**src/rtl/instr_fetch_pkg.sv**
```systemverilog
// Shared types and constants for the instruction fetch memory.
// Optional load port is enabled with IM_LOAD_PORT_EN.
`timescale 1ns/1ps
package instr_fetch_pkg;

   typedef enum logic [1:0] {
      IDLE = 2'd0,
      WAIT = 2'd1,
      RESP = 2'd2
   } state_t;

   localparam int ERR_MISALIGN = 0;
   localparam int ERR_RANGE    = 1;
   localparam int LATENCY_MIN  = 1;
   localparam int LATENCY_MAX  = 4;

   // Whole word a..a+3 lies inside storage; 33-bit sum so no wrap.
   function automatic logic word_in_range(
      input logic [31:0] a,
      input int unsigned nbytes
   );
      return ({1'b0, a} + 33'd3) < 33'(nbytes);
   endfunction

endpackage

```
**src/rtl/im_byte_array.sv**
```systemverilog
// Byte-wide instruction storage: big-endian 4-byte combinational read,
// synchronous word write (tied off unless IM_LOAD_PORT_EN is defined).
`timescale 1ns/1ps
module im_byte_array
   import instr_fetch_pkg::*;
#(
   parameter int MEM_BYTES = 128
) (
   input  logic        clk,
   input  logic [31:0] i_rd_addr,
   output logic [31:0] o_rd_data,
   input  logic        i_wr_en,
   input  logic [31:0] i_wr_addr,
   input  logic [31:0] i_wr_data
);

   localparam int AW = $clog2(MEM_BYTES);

   logic [7:0]    r_mem [MEM_BYTES];
   logic [AW-1:0] w_rd_base;
   logic [AW-1:0] w_wr_base;
   logic          w_rd_ok;
   logic          w_wr_ok;

   assign w_rd_base = i_rd_addr[AW-1:0];
   assign w_wr_base = i_wr_addr[AW-1:0];
   assign w_rd_ok   = word_in_range(i_rd_addr, MEM_BYTES);
   assign w_wr_ok   = word_in_range(i_wr_addr, MEM_BYTES)
                    & (i_wr_addr[1:0] == 2'b00);

   always_comb begin
      o_rd_data = '0;
      if (w_rd_ok) begin
         o_rd_data = {r_mem[w_rd_base],
                      r_mem[w_rd_base + AW'(1)],
                      r_mem[w_rd_base + AW'(2)],
                      r_mem[w_rd_base + AW'(3)]};
      end
   end

   // Storage is deliberately not reset.
   always_ff @(posedge clk) begin
      if (i_wr_en && w_wr_ok) begin
         r_mem[w_wr_base]          <= i_wr_data[31:24];
         r_mem[w_wr_base + AW'(1)] <= i_wr_data[23:16];
         r_mem[w_wr_base + AW'(2)] <= i_wr_data[15:8];
         r_mem[w_wr_base + AW'(3)] <= i_wr_data[7:0];
      end
   end

endmodule

```
**src/rtl/instr_fetch_mem.sv**
```systemverilog
// Fixed-latency instruction fetch memory with flush and error flags.
// Define IM_LOAD_PORT_EN to add the load_valid/load_addr/load_data port.
`timescale 1ns/1ps
module instr_fetch_mem
   import instr_fetch_pkg::*;
#(
   parameter int MEM_BYTES = 128,
   parameter int LATENCY   = 2
) (
   input  logic        clk,
   input  logic        rst_n,
   input  logic        req_valid,
   output logic        req_ready,
   input  logic [31:0] req_addr,
   input  logic        flush,
   output logic        rsp_valid,
   input  logic        rsp_ready,
   output logic [31:0] rsp_instr,
   output logic [1:0]  rsp_err
`ifdef IM_LOAD_PORT_EN
   ,
   input  logic        load_valid,
   input  logic [31:0] load_addr,
   input  logic [31:0] load_data
`endif
);

   localparam int LAT = (LATENCY < LATENCY_MIN) ? LATENCY_MIN :
                        (LATENCY > LATENCY_MAX) ? LATENCY_MAX :
                        LATENCY;

   state_t      r_state;
   state_t      w_state_nxt;
   logic [2:0]  r_cnt;
   logic [2:0]  w_cnt_nxt;
   logic [31:0] r_addr;
   logic [31:0] r_instr;
   logic [1:0]  r_err;
   logic        w_accept;
   logic        w_sample;
   logic        w_load;
   logic [31:0] w_ld_addr;
   logic [31:0] w_ld_data;
   logic [31:0] w_rd_addr;
   logic [31:0] w_rd_data;
   logic [1:0]  w_err;

`ifdef IM_LOAD_PORT_EN
   assign w_load    = load_valid;
   assign w_ld_addr = load_addr;
   assign w_ld_data = load_data;
`else
   assign w_load    = 1'b0;
   assign w_ld_addr = '0;
   assign w_ld_data = '0;
`endif

   assign req_ready = rst_n & (r_state == IDLE) & ~flush & ~w_load;
   assign w_accept  = req_valid & req_ready;
   assign rsp_valid = (r_state == RESP);
   assign rsp_instr = r_instr;
   assign rsp_err   = r_err;

   // With LAT=1 the sample happens on the accept edge, before r_addr holds it.
   assign w_rd_addr = (r_state == IDLE) ? req_addr : r_addr;

   assign w_err[ERR_MISALIGN] = |w_rd_addr[1:0];
   assign w_err[ERR_RANGE]    = ~word_in_range(w_rd_addr, MEM_BYTES);

   im_byte_array #(
      .MEM_BYTES (MEM_BYTES)
   ) u_mem (
      .clk       (clk),
      .i_rd_addr (w_rd_addr),
      .o_rd_data (w_rd_data),
      .i_wr_en   (w_load),
      .i_wr_addr (w_ld_addr),
      .i_wr_data (w_ld_data)
   );

   always_comb begin
      w_state_nxt = r_state;
      w_cnt_nxt   = r_cnt;
      w_sample    = 1'b0;
      unique case (r_state)
         IDLE: begin
            if (w_accept) begin
               if (LAT == 1) begin
                  w_state_nxt = RESP;
                  w_cnt_nxt   = 3'd0;
                  w_sample    = 1'b1;
               end else begin
                  w_state_nxt = WAIT;
                  w_cnt_nxt   = 3'(LAT - 1);
               end
            end
         end
         WAIT: begin
            if (flush) begin
               w_state_nxt = IDLE;
               w_cnt_nxt   = 3'd0;
            end else if (r_cnt <= 3'd1) begin
               w_state_nxt = RESP;
               w_cnt_nxt   = 3'd0;
               w_sample    = 1'b1;
            end else begin
               w_cnt_nxt   = r_cnt - 3'd1;
            end
         end
         RESP: begin
            if (rsp_ready || flush) begin
               w_state_nxt = IDLE;
            end
         end
         default: begin
            w_state_nxt = IDLE;
            w_cnt_nxt   = 3'd0;
         end
      endcase
   end

   always_ff @(posedge clk) begin
      if (!rst_n) begin
         r_state <= IDLE;
         r_cnt   <= 3'd0;
         r_addr  <= '0;
         r_instr <= '0;
         r_err   <= '0;
      end else begin
         r_state <= w_state_nxt;
         r_cnt   <= w_cnt_nxt;
         if (w_accept) begin
            r_addr <= req_addr;
         end
         if (w_sample) begin
            r_instr <= (|w_err) ? 32'd0 : w_rd_data;
            r_err   <= w_err;
         end
      end
   end

endmodule

```
**config.mk**
```make
export PLATFORM = asap7
export DESIGN_NAME = instr_fetch_mem
export DESIGN_NICKNAME = d
export VERILOG_FILES = /design/src/rtl/instr_fetch_pkg.sv /design/src/rtl/im_byte_array.sv /design/src/rtl/instr_fetch_mem.sv
export SDC_FILE = /design/constraint.sdc
export NUM_CORES = 1
export LEC_CHECK = 0
export ABC_CLOCK_PERIOD_IN_PS = 685
export BUFFER_PORTS_ARGS = -buffer_cell BUFx2_ASAP7_75t_R
export CAP_MARGIN = 10
export CORE_UTILIZATION = 47
export CORNER = BC
export DETAILED_ROUTE_END_ITERATION = 16
export PLACE_DENSITY_LB_ADDON = 0.2
export SETUP_SLACK_MARGIN = 50.0
export SLEW_MARGIN = 5
export SYNTH_ARGS = -nofsm -noshare
export SYNTH_HDL_FRONTEND = slang
export SYNTH_HIERARCHICAL = 1
export SYNTH_MINIMUM_KEEP_SIZE = 0
export SYNTH_SLANG_ARGS = --single-unit
```
**constraint.sdc**
```tcl
# times in ps, capacitances in fF
create_clock -name clk -period 685 [get_ports clk]
set_clock_uncertainty 10 [all_clocks]
set_input_delay 68.5 -clock clk [delete_from_list [all_inputs] [get_ports clk]]
set_output_delay 68.5 -clock clk [all_outputs]
set_load 2 [all_outputs]
```
Word-level counts from Yosys, hierarchy flattened --
Cells that the tools add are included.
Storage, ports and cells: flip-flop bits (word level) 71, bits of input ports 37, output and inout port bits 36, word-level logic and storage cells 41
Operators by class: add/subtract/negate cells 2, $lt $le $gt $ge 2, equal/unequal tests 5, muxes and demuxes 15, bitwise logic cells 6, reduce and logical (&&, ||, !) cells 6
Operators with widths (count):
- $mux W32 | 3
- $add A32 B2 Y33 const B | 1
- $lt A33 B8 Y1 const B | 1
- $mux W3 | 3
- $pmux W3 S3 | 1
- $mux W2 | 4
- $pmux W2 S3 | 1
- $and A1 B1 Y1 | 3
- $le A3 B1 Y1 const B | 1
- $mux W1 | 3
- $ne A3 B3 Y1 const B | 1
- $not A1 Y1 | 3
- $reduce_and A3 Y1 | 1
- $reduce_or A3 Y1 | 1
- $sub A3 B1 Y3 const B | 1
- $eq A2 B1 Y1 const B | 1
- $eq A2 B2 Y1 const B | 1
- $logic_not A2 Y1 | 1
- $ne A2 B1 Y1 const B | 1
- $ne A2 B2 Y1 const B | 1
- $reduce_and A2 Y1 | 1
- $reduce_or A2 Y1 | 1
- $logic_or A1 B1 Y1 | 1

Longest topological paths before layout --
Gate-level depths: netlist (run 1).
depth after elaboration 7, depth in mapped cells 24

Cells and area by module --
The synthesis (run 1) kept the hierarchy.
Modules (own cells, without submodules):
- im_byte_array | instances 1, cells an instance 10321, area an instance 1172.349 um2
- instr_fetch_mem | instances 1, cells an instance 490, area an instance 62.155 um2

Worst setup path after synthesis (run 1) --
No wires, ideal clock.
kind reg2reg, start point register r_state[1], end point register r_instr[20] (netlist: rsp_instr[20]), setup time 9.4 ps, arrival 507.8 ps, required time 665.6 ps, setup slack 157.8 ps, stages on the path, launching flop included 23, path buffers 13, period minus slack after synthesis 527.2 ps, cells stage by stage DFFHQNx1 NAND2x2 BUFx6f BUFx12f BUFx2 BUFx2 BUFx2 NAND2x1 OA21x2 BUFx2 BUFx3 BUFx2 BUFx2 BUFx2 BUFx2 BUFx2 BUFx3 OA211x2 OA221x2 AOI211x1 AOI211x1 OA211x2 AO32x2
Between the ends: word-level cells in the longest chain between the ends 7, elaborated cells between the ends (all ways) 9, classes of those cells add/sub: 1; order compare: 1; eq/ne: 1; mux: 3; bitwise: 1; reduce/logical: 2
Ends and longest elaborated chain:
- from (decl) | RTL line instr_fetch_mem.sv:32 | state_t r_state;
- from (signal assigned) | RTL line instr_fetch_mem.sv:130 | r_state <= w_state_nxt;
- $logic_not A2 Y1 * | RTL line instr_fetch_mem.sv:65 | assign w_rd_addr = (r_state == IDLE) ? req_addr : r_addr;
- $mux W32 * | RTL line instr_fetch_mem.sv:65
- named net w_rd_addr[0] | RTL line instr_fetch_mem.sv:44 | logic [31:0] w_rd_addr;
- $add A32 B2 Y33 | RTL line instr_fetch_pkg.sv:22 | return ({1'b0, a} + 33'd3) < 33'(nbytes);
- $lt A33 B8 Y1 | RTL line instr_fetch_pkg.sv:22
- $not A1 Y1 | RTL line instr_fetch_mem.sv:68 | assign w_err[ERR_RANGE] = ~word_in_range(w_rd_addr, MEM_BYTES);
- $reduce_or A3 Y1 * | RTL line instr_fetch_mem.sv:136 | r_instr <= (|w_err) ? 32'd0 : w_rd_data;
- $mux W32 * | RTL line instr_fetch_mem.sv:136
- to (signal assigned) | RTL line instr_fetch_mem.sv:136
- to (decl) | RTL line instr_fetch_mem.sv:37 | logic [31:0] r_instr;
Mark *: on every way through the listed nets, which the timed path passes. The rest lies on a longest branch. A chain may end at the register's enable or synchronous reset.

Worst setup path after layout (run 1) --
start point register r_state[0], end point register r_instr[23] (netlist: rsp_instr[23])
Between the ends: word-level cells in the longest chain between the ends 7, elaborated cells between the ends (all ways) 9, classes of those cells add/sub: 1; order compare: 1; eq/ne: 1; mux: 3; bitwise: 1; reduce/logical: 2
Ends and longest elaborated chain (RTL line):
- $logic_not A2 Y1 | instr_fetch_mem.sv:65
- $mux W32 | instr_fetch_mem.sv:65
- named net w_rd_addr[3] | instr_fetch_mem.sv:44
- $add A32 B2 Y33 | instr_fetch_pkg.sv:22
- $lt A33 B8 Y1 | instr_fetch_pkg.sv:22
- $not A1 Y1 | instr_fetch_mem.sv:68
- $reduce_or A3 Y1 | instr_fetch_mem.sv:136
- $mux W32 | instr_fetch_mem.sv:136
The timed path passes the listed nets, and every way through them passes these cells.

==> results of run 1 <==
-- worst paths after layout --
check / end / slack (ps) / depth (start not counted)
hold reg to reg: u_mem/r_mem[95][1] / 27 / 1
setup / recovery: rsp_instr[23] / 110 / 14
setup reg to reg: rsp_instr[23] / 110 / 14
hold / removal: r_cnt[2] / 19 / 4
-- state kept, by name, indices dropped and copies added (netlist names) --
register	count
r_state	2
r_addr	32
u_mem/r_mem	1024
r_cnt	3
rsp_instr	32
rsp_err	2
-- power groups by stage --
stage	clock, mW	combinational (mW)	sequential, mW
floorplan	0	2.02	2.50
global placement	0	2.41	2.50
detailed placement	0	2.41	2.50
CTS	2.40	2.43	2.41
global route	2.47	2.57	2.41
finish	2.42	2.56	2.41
-- cell usage in the layout, fill, tap and decap left out, types with 11 or more instances in the layout --
| master | count |
|---|---|
| NAND2x1 | 1903 |
| OA211x2 | 1320 |
| OA21x2 | 1208 |
| DFFHQNx1 | 1095 |
| AO21x1 | 841 |
| INVx1 | 772 |
| OR3x1 | 505 |
| AND2x2 | 416 |
| TIELOx1 | 295 |
| AND3x1 | 232 |
| AOI21x1 | 218 |
| NOR2x1 | 178 |
| AO221x1 | 173 |
| AND4x1 | 160 |
| BUFx3 | 154 |
| BUFx2 | 147 |
| OR4x1 | 87 |
| BUFx24 | 61 |
| BUFx6f | 56 |
| OR2x2 | 54 |
| XNOR2x2 | 53 |
| AO22x1 | 51 |
| AOI211x1 | 45 |
| OAI21x1 | 43 |
| OA22x2 | 41 |
| OR5x1 | 39 |
| AND5x1 | 33 |
| AO32x2 | 30 |
| OAI22x1 | 28 |
| AO32x1 | 25 |
| AOI22x1 | 19 |
| NAND3x1 | 16 |
| INVx3 | 15 |
| BUFx12 | 14 |
| AOI221x1 | 13 |
| AO211x2 | 11 |
-- metrics by stage --
stage	setup WS, ps	hold slack, ps	area [um2]	utilization [%]	power [mW]
global placement	132.0	25.63	1200	45.94	4.909
detailed placement	140.0	25.90	1200	45.94	4.911
global route	114.3	11.93	1240	47.48	7.448
CTS	144.5	0.1078	1240	47.46	7.244
floorplan	157.8	24.56	1247	-	4.513
finish	110.1	19.07	1240	47.48	7.387
-- per-layer routing --
| metal | track usage [%] | vias to the layer above | part of all wire [%] |
|---|---|---|---|
| M5 | 4.564 | 68 | 4.1 |
| M3 | 35.56 | 11241 | 45 |
| M1 | - | 37097 | - |
| M7 | 0 | - | 0.0022 |
| M2 | 40.21 | 59344 | 32 |
| M4 | 9.825 | 1245 | 19 |
| M6 | 0.1688 | 4 | 0.19 |
-- worst max-delay path, delay by kind of cell, from the launching register on --
kind	cells	cell delay, ps
AND/OR/NAND/NOR	7	156
buffers and inverters	3	130
AO/OA/AOI/OAI	3	82
XOR/XNOR	1	57
flip-flops	1	46
-- kinds of logic after synthesis --
logic type      synth area share (%)
compound gates                 36.67
xor+xnor                      0.8326
buf+inv                        10.11
flops                          25.86
other cells                 0.003543
simple gates                   26.52
-- repair_timing --
item / in CTS / in global routing
endpoints found under the hold margin: 35 / 0
hold buffers: 70 / 0
setup buffers: 0 / 0
endpoints found under the setup margin: 0 / 0
-- cell type report --
cell class,count,share of cell area (%)
clock buffers,95,2.667
inverters,777,2.749
well taps,569,1.338
repair buffers,354,2.631
clock inverters,16,0.1046
tie cells,295,1.040
multi-input cells,7808,63.73
flip-flops and latches,1095,25.74
==> results.cfg, run 1 <==
[global_route]
grtUsageTotal_pct = 18.39
grt_pass1_wl_um = 61670
grt_max_degree = 147
grt_pass1_vias = 87709
overflow = 0

[pwr]
intPower_mw = 4.997
power_frac_clock_pct = 32.7
p_per_area_nw_per_um2 = 5955
seqPwrFrac_pct = 32.6
comb_power_share_pct = 34.7
switchingPower_mw = 2.389
p_leak_nw = 856.3
p_sw_share_pct = 32.34
ir_drop_v = 0.003554

[place]
place_congestion = 0.6441
placed_cells = 10826
io_buffers = 72
dpl.hpwl_um = 29110

[yosys]
synth_top_area_share_pct = 25.86
async_flop_share_pct = 0
synth_ff_type = DFFHQNx1
synth_warnings = 33
ys_ff_latch = 1095
synthMostInstantiatedCell = NAND2x1
synth.area.top_cells = DFFHQNx1 (26%), NAND2x1 (13%), OA211x2 (12%), OA21x2 (10%), AO21x1 (6.0%)
synth_area_um2 = 1235
yosys-top-cells-count = NAND2x1 (1904), OA211x2 (1320), OA21x2 (1208)
ys_seq_area_share_pct = 25.86
synthDistinctLibCells = 52
synth_largest_area_cell = DFFHQNx1
synth_cells = 10811
synth_area_per_cell_um2 = 0.1142

[cells_and_area]
seq_area_um2 = 319.3
fillers = 13533
stdcell_count = 11009
layout.nets = 10429
antenna_cells = 0
drive_gt1_share_pct = 35.09
syn_to_final_growth_pct = 0.4736
multi_input_area_um2 = 790.4

[setup_path]
arrival_ps = 638
worstReg2RegStart = r_state[0]
cp.required_ps = 748
cpPeakStageDelay_ps = 58
critPathKind = reg2reg
cp_cell_sequence = NAND2x2 -> BUFx3 -> NAND2x1 -> OA21x2 -> INVx2 -> XNOR2x2 -> BUFx6f -> OR3x1 -> AND3x1 -> OR3x1 -> AND3x1 -> OR3x1 -> OA211x2 -> AO32x2
critPathSlowestCell = INVx2
crit_fanout = 40
setup.worst_path.end_class = register
worst_path_most_repeated_cell = OR3x1
start_kind = register
cp-startpoint = r_state[0]

[timing]
worst_slew_pin_slew_ps = 323.3
max_slew_margin_pct = -1.019
slew_viol_final = 40
setup_viol = 0
post-route-period-util_pct = 83.92
period_minus_slack_ps = 574.9
finalHoldViolations = 0
rsz0062_at_grt = no
fmax_ghz = 1.740
tns_ps = 0

[detailed_routing]
routed_wl_um = 45970
ant_nets = 0
m3_length_um = 20780
routed-wl-m4_um = 8555
viasPerCell = 9.901
dr.pass1.iters = 5
vias = 108999
drt_iter0_markers = 3524
wl_m2_um = 14640
wl_per_cell_um = 4.175
route.detailed.drc = 0

[cts]
cts_tree = built
clockBufferDepth = 3
ctsResizeCount = 0
cts_root_buf = BUFx16f
cts_made_buffers = 61
h-tree-depth = 2
clk_latency_ps = 86
clock_sinks = 1095
clk_pin_slew_worst_paths_ps = 14

[floorplanning]
die_w_um = 53.25
start_util_pct = 47.26
pin_count = 73
fp.dieArea_um2 = 2836
rows = 189
dieHeight_um = 53.25
core_um2 = 2612

[run_status]
status = complete, but fails checks
violations = slew limit

[run]
drv_cap = 0

[min_path]
hold_start = req_valid
hold_class = in2reg
No activity file was read; power rests on OpenSTA's default activity.
==> run 2, diff against run 1 <==
--- a/config.mk
+++ b/config.mk
@@ -5,7 +5,7 @@
 export SDC_FILE = /design/constraint.sdc
 export NUM_CORES = 1
 export LEC_CHECK = 0
-export ABC_CLOCK_PERIOD_IN_PS = 685
+export ABC_CLOCK_PERIOD_IN_PS = 499
 export BUFFER_PORTS_ARGS = -buffer_cell BUFx2_ASAP7_75t_R
 export CAP_MARGIN = 10
 export CORE_UTILIZATION = 47
==> constraint.sdc (replaced) <==
# times in ps, capacitances in fF
create_clock -name clk -period 499 [get_ports clk]
set_clock_uncertainty 10 [all_clocks]
set_input_delay 49.9 -clock clk [delete_from_list [all_inputs] [get_ports clk]]
set_output_delay 49.9 -clock clk [all_outputs]
set_load 2 [all_outputs]
==> results.cfg, run 2 (synthesis results as in run 1) <==
[floorplanning]
dieHeight_um = 53.25
pin_count = 73
fp.dieArea_um2 = 2836
start_util_pct = 47.26
die_w_um = 53.25
rows = 189
core_um2 = 2612

[detailed_routing]
drt_iter0_markers = 3419
m3_length_um = 21530
route.detailed.drc = 0
wl_m2_um = 15000
dr.pass1.iters = 7
routed-wl-m4_um = 8975
routed_wl_um = 47840
vias = 111745
viasPerCell = 9.843
wl_per_cell_um = 4.214
ant_nets = 0

[cells_and_area]
antenna_cells = 0
largest_register_ffs = 1024
stdcell_count = 11353
final_cell_area_um2 = 1284
syn_to_final_growth_pct = 4.018
layout.nets = 10770
top_register = u_mem/r_mem
most-common-layout-cells = NAND2x1 (1897), OA211x2 (1320), OA21x2 (1209)
fin_util_pct = 49.16
drive_gt1_share_pct = 37.30
final_common_cell = NAND2x1

[pwr]
intPower_mw = 6.956
p_per_area_nw_per_um2 = 8068
ir_drop_v = 0.005203
comb_power_share_pct = 36.3
seqPwrFrac_pct = 31.9
p_leak_nw = 895.3
switchingPower_mw = 3.404
power_frac_clock_pct = 31.7
p_sw_share_pct = 32.85

[setup_path]
r2r_setup_slack_ps = 31
arrival_ps = 536
start_kind = register
cpLargestDelayFamily = compound AO/OA/AOI/OAI gates
worstReg2RegStart = r_state[1]
cp_num_cells = 15
r2r_end = rsp_instr[3]
setup.worst_path.end_class = register
crit_fanout = 65
critPathSlowestCell = OA211x2
cp_cell_sequence = NAND2x2 -> BUFx3 -> NAND2x1 -> OA21x2 -> BUFx6f -> XNOR2x2 -> BUFx10 -> OA211x2 -> OR3x1 -> OA211x2 -> OR3x1 -> AND3x1 -> OR3x1 -> OA211x2 -> AO32x2
cpPeakStageDelay_ps = 52
cp_num_buf_inv = 3
crit_end = rsp_instr[3]
critPathKind = reg2reg
reg2reg_depth = 15
cp.required_ps = 567
cp-startpoint = r_state[1]

[min_path]
hold_class = in2reg

[cts]
h-tree-depth = 2
clk_pin_slew_worst_paths_ps = 14
clk_latency_ps = 87
cts_root_buf = BUFx16f
clock_sinks = 1095
clockBufferDepth = 3
cts_made_buffers = 61
cts_tree = built

[global_route]
overflow = 0
grt_util_m2_pct = 41.02
use_m3_pct = 36.26
grt_max_degree = 105
grt_use_m4_pct = 10.31
grt_most_used_layer = M2
grt_pass1_vias = 89701
grtUsageTotal_pct = 18.91
grt_pass1_wl_um = 63300

[place]
io_buffers = 72
placed_cells = 11000
place_congestion = 0.6609
dpl.hpwl_um = 30890
placed_area_um2 = 1220

[timing]
worst_slew_pin_slew_ps = 270.7
post-route-period-util_pct = 93.71
setup_viol = 0
fmax_ghz = 2.139
max_slew_margin_pct = 15.40
rsz0062_at_grt = yes
finalHoldViolations = 0
tns_ps = 0
slew_viol_final = 0
period_minus_slack_ps = 467.6

[run_status]
status = finished, final reports clean

[run]
drv_cap = 0
[run 2: area by class of cell]
class / count / area [um2]
fillers: 13566 / 1328
multi-input cells: 7812 / 792.0
flip-flops and latches: 1095 / 319.3
repair buffers: 691 / 74.24
inverters: 777 / 34.31
clock buffers: 95 / 31.83
well taps: 569 / 16.59
tie cells: 295 / 12.90
clock inverters: 19 / 2.916
[run 2: worst min path at each step]
stage                            startpoint                 to  cells after the start
final                           req_addr[3]          r_addr[3]                      5
after global routing            req_addr[4]          r_addr[4]                      5
after CTS                             flush           r_cnt[2]                      6
after detailed placement  u_mem/r_mem[7][1]  u_mem/r_mem[7][1]                      1
after global placement    u_mem/r_mem[7][1]  u_mem/r_mem[7][1]                      1
after floorplan           u_mem/r_mem[7][1]  u_mem/r_mem[7][1]                      1
[run 2: per-layer routing]
layer,part of all wire (%),up-vias
M2,31,60827
M5,4.5,96
M7,0.073,-
M1,-,37789
M4,19,1376
M6,0.27,13
M3,45,11644
[run 2: power groups by stage]
stage / clock network, mW / registers [mW] / logic, mW
after floorplan: 0 / 3.43 / 2.80
after global placement: 0 / 3.43 / 3.41
after detailed placement: 0 / 3.43 / 3.41
after CTS: 3.27 / 3.31 / 3.46
after global routing: 3.38 / 3.30 / 3.78
final: 3.29 / 3.31 / 3.76
[run 2: repair_timing]
action                                  CTS  global route
endpoints found under the setup margin   32            31
resized for setup                        22           175
gates cloned                              3            21
hold buffers                            134             0
pin swaps                                 5            66
setup buffers                            23            58
endpoints found under the hold margin    38             0
[run 2: worst reg2reg max path, stage by stage (launching register included)]
cell and delay [ps]:
DFFHQNx2 49, NAND2x2 16, BUFx3 18, NAND2x1 7, OA21x2 24, BUFx6f 20
XNOR2x2 48, BUFx10 32, OA211x2 80, OR3x1 23, OA211x2 28, OR3x1 21
AND3x1 12, OR3x1 22, OA211x2 27, AO32x2 26
[run 2: metrics by stage]
step | setup slack, ps | hold slack, ps | power (mW)
floorplan | 50.75 | 24.56 | 6.231
global placement | 23.33 | 25.68 | 6.839
detailed placement | 23.43 | 26.18 | 6.840
CTS | 48.42 | 0.05511 | 10.05
global route | 42.39 | 12.67 | 10.46
finish | 31.38 | 17.79 | 10.36
==> run 3, diff against run 2 <==
--- a/config.mk
+++ b/config.mk
@@ -8,10 +8,11 @@
 export ABC_CLOCK_PERIOD_IN_PS = 499
 export BUFFER_PORTS_ARGS = -buffer_cell BUFx2_ASAP7_75t_R
 export CAP_MARGIN = 10
-export CORE_UTILIZATION = 47
+export CORE_UTILIZATION = 60
 export CORNER = BC
 export DETAILED_ROUTE_END_ITERATION = 16
-export PLACE_DENSITY_LB_ADDON = 0.2
+export MAX_ROUTING_LAYER = M5
+export PLACE_DENSITY = 0.91
 export SETUP_SLACK_MARGIN = 50.0
 export SLEW_MARGIN = 5
 export SYNTH_ARGS = -nofsm -noshare
==> results.cfg, run 3 (synthesis results as in run 1) <==
[cells_and_area]
layout.nets = 10683
final_common_cell = NAND2x1
top_register = u_mem/r_mem
stdcell_count = 11109
fillers = 8787
largest_register_ffs = 1024
syn_to_final_growth_pct = 2.875
drive_gt1_share_pct = 36.85
antenna_cells = 0
most-common-layout-cells = NAND2x1 (1892), OA211x2 (1320), OA21x2 (1209)

[detailed_routing]
drt_iter0_markers = 4878
dr.pass1.iters = 6
top_layer_used = M5
vias = 114507
viasPerCell = 10.31
routed_wl_um = 43650
m3_length_um = 19720
wl_per_cell_um = 3.929
ant_nets = 0
route.detailed.drc = 0
routed-wl-m4_um = 10280
wl_m2_um = 10670

[min_path]
hold_class = in2reg

[setup_path]
critPathKind = reg2reg
cp.required_ps = 562
critPathSlowestCell = DFFHQNx2
cp_num_buf_inv = 3
setup.worst_path.end_class = register
start_kind = register
cpPeakStageDelay_ps = 52
cpLargestDelayFamily = compound AO/OA/AOI/OAI gates
cp_cell_sequence = NAND2x2 -> NAND2x1 -> OA21x2 -> BUFx3 -> XNOR2x2 -> BUFx12f -> BUFx6f -> OA211x2 -> OR3x1 -> OA211x2 -> OR3x1 -> AND3x1 -> OR3x1 -> OA211x2 -> AO32x2
arrival_ps = 602
crit_fanout = 48

[timing]
rsz0062_at_grt = yes
layout_setup_ws_ps = -40.03
period_minus_slack_ps = 539.0
slew_viol_final = 0
fmax_ghz = 1.855
max_slew_margin_pct = 16.33
worst_slew_pin_slew_ps = 267.7
hold_slack_ps = 17.79
tns_ps = -120.3
finalHoldViolations = 0
setup_viol = 4
post-route-period-util_pct = 108.0

[run]
drv_cap = 0

[global_route]
grt_max_degree = 136
grt_pass1_wl_um = 59100
grt_pass1_vias = 92876
overflow = 0
grtUsageTotal_pct = 27.68

[place]
dpl.hpwl_um = 27550
place_congestion = 0.7935
placed_cells = 10767
io_buffers = 72

[floorplanning]
rows = 167
core_um2 = 2043
dieHeight_um = 47.36
start_util_pct = 60.43
fp.dieArea_um2 = 2243
pin_count = 73
die_w_um = 47.36

[cts]
clk_pin_slew_worst_paths_ps = 15
clk_latency_ps = 85
clockBufferDepth = 3
cts_made_buffers = 57
h-tree-depth = 2
cts_root_buf = BUFx16f
cts_tree = built
clock_sinks = 1095

[pwr]
power_mw = 10.11
p_leak_nw = 887.4
p_per_area_nw_per_um2 = 7960
ir_drop_v = 0.004859

[run_status]
status = complete, but fails checks
violations = setup timing
-- run 3: cell types whose count changed in the layout (fill, tap and decap cells not counted), sizes merged --
| cell | before | now |
|---|---|---|
| BUF | 786 | 695 |
| CKINVDC | 4 | 1 |
| AND2 | 418 | 417 |
| INV | 792 | 794 |
-- run 3: worst min-delay path, stage by stage --
cell and delay [ps]:
BUFx2 12, AND3x1 17, AO21x1 19, OA211x2 23
-- run 3: layout make-up --
| class | instances | area [um2] | area share, % |
|---|---|---|---|
| sequential | 1095 | 319.3 | 25.14 |
| inverter | 777 | 34.26 | 2.698 |
| tie | 295 | 12.90 | 1.016 |
| clock buffer | 86 | 29.58 | 2.329 |
| clock inverter | 18 | 2.085 | 0.1642 |
| tap | 418 | 12.19 | 0.9598 |
| timing repair buffer | 609 | 66.47 | 5.234 |
| multi-input combinational | 7811 | 793.2 | 62.45 |
-- run 3: worst paths after layout --
path                     start                end  slack (ps)  cells after the start
max reg2reg         r_state[1]       rsp_instr[6]         -40                     15
max                 r_state[1]       rsp_instr[6]         -40                     15
min                      rst_n           r_cnt[0]          18                      4
min reg2reg  u_mem/r_mem[7][1]  u_mem/r_mem[7][1]          27                      1
-- run 3: layer usage --
layer / up-vias / GRT usage (%)
M1: 37607 / -
M2: 57757 / 44.26
M3: 16194 / 42.64
M4: 2949 / 10.75
M5: 0 / 6.526
M6: 0 / -
M7: - / -
-- run 3: metrics by stage --
stage	util (%)	area (um2)	setup WS [ps]
after floorplan	-	1252	50.75
after global placement	59.13	1208	23.18
after detailed placement	59.13	1208	22.63
after CTS	61.13	1249	48.90
after global routing	62.17	1270	-9.511
final	62.17	1270	-40.03
-- run 3: timing repair --
item	4_1_cts	5_1_grt
hold buffers	107	0
gates resized for setup	16	177
gates cloned	2	24
endpoints found under the setup margin	31	32
pin swaps	7	67
setup buffers	6	99
endpoints found under the hold margin	36	0
-- run 3: report_power, final --
part	total (mW)	leakage [nW]	switching (mW)	internal, mW
clock	3.09	31.7	1.29	1.80
sequential	3.31	144	0.00860	3.30
combinational	3.72	712	2.01	1.70
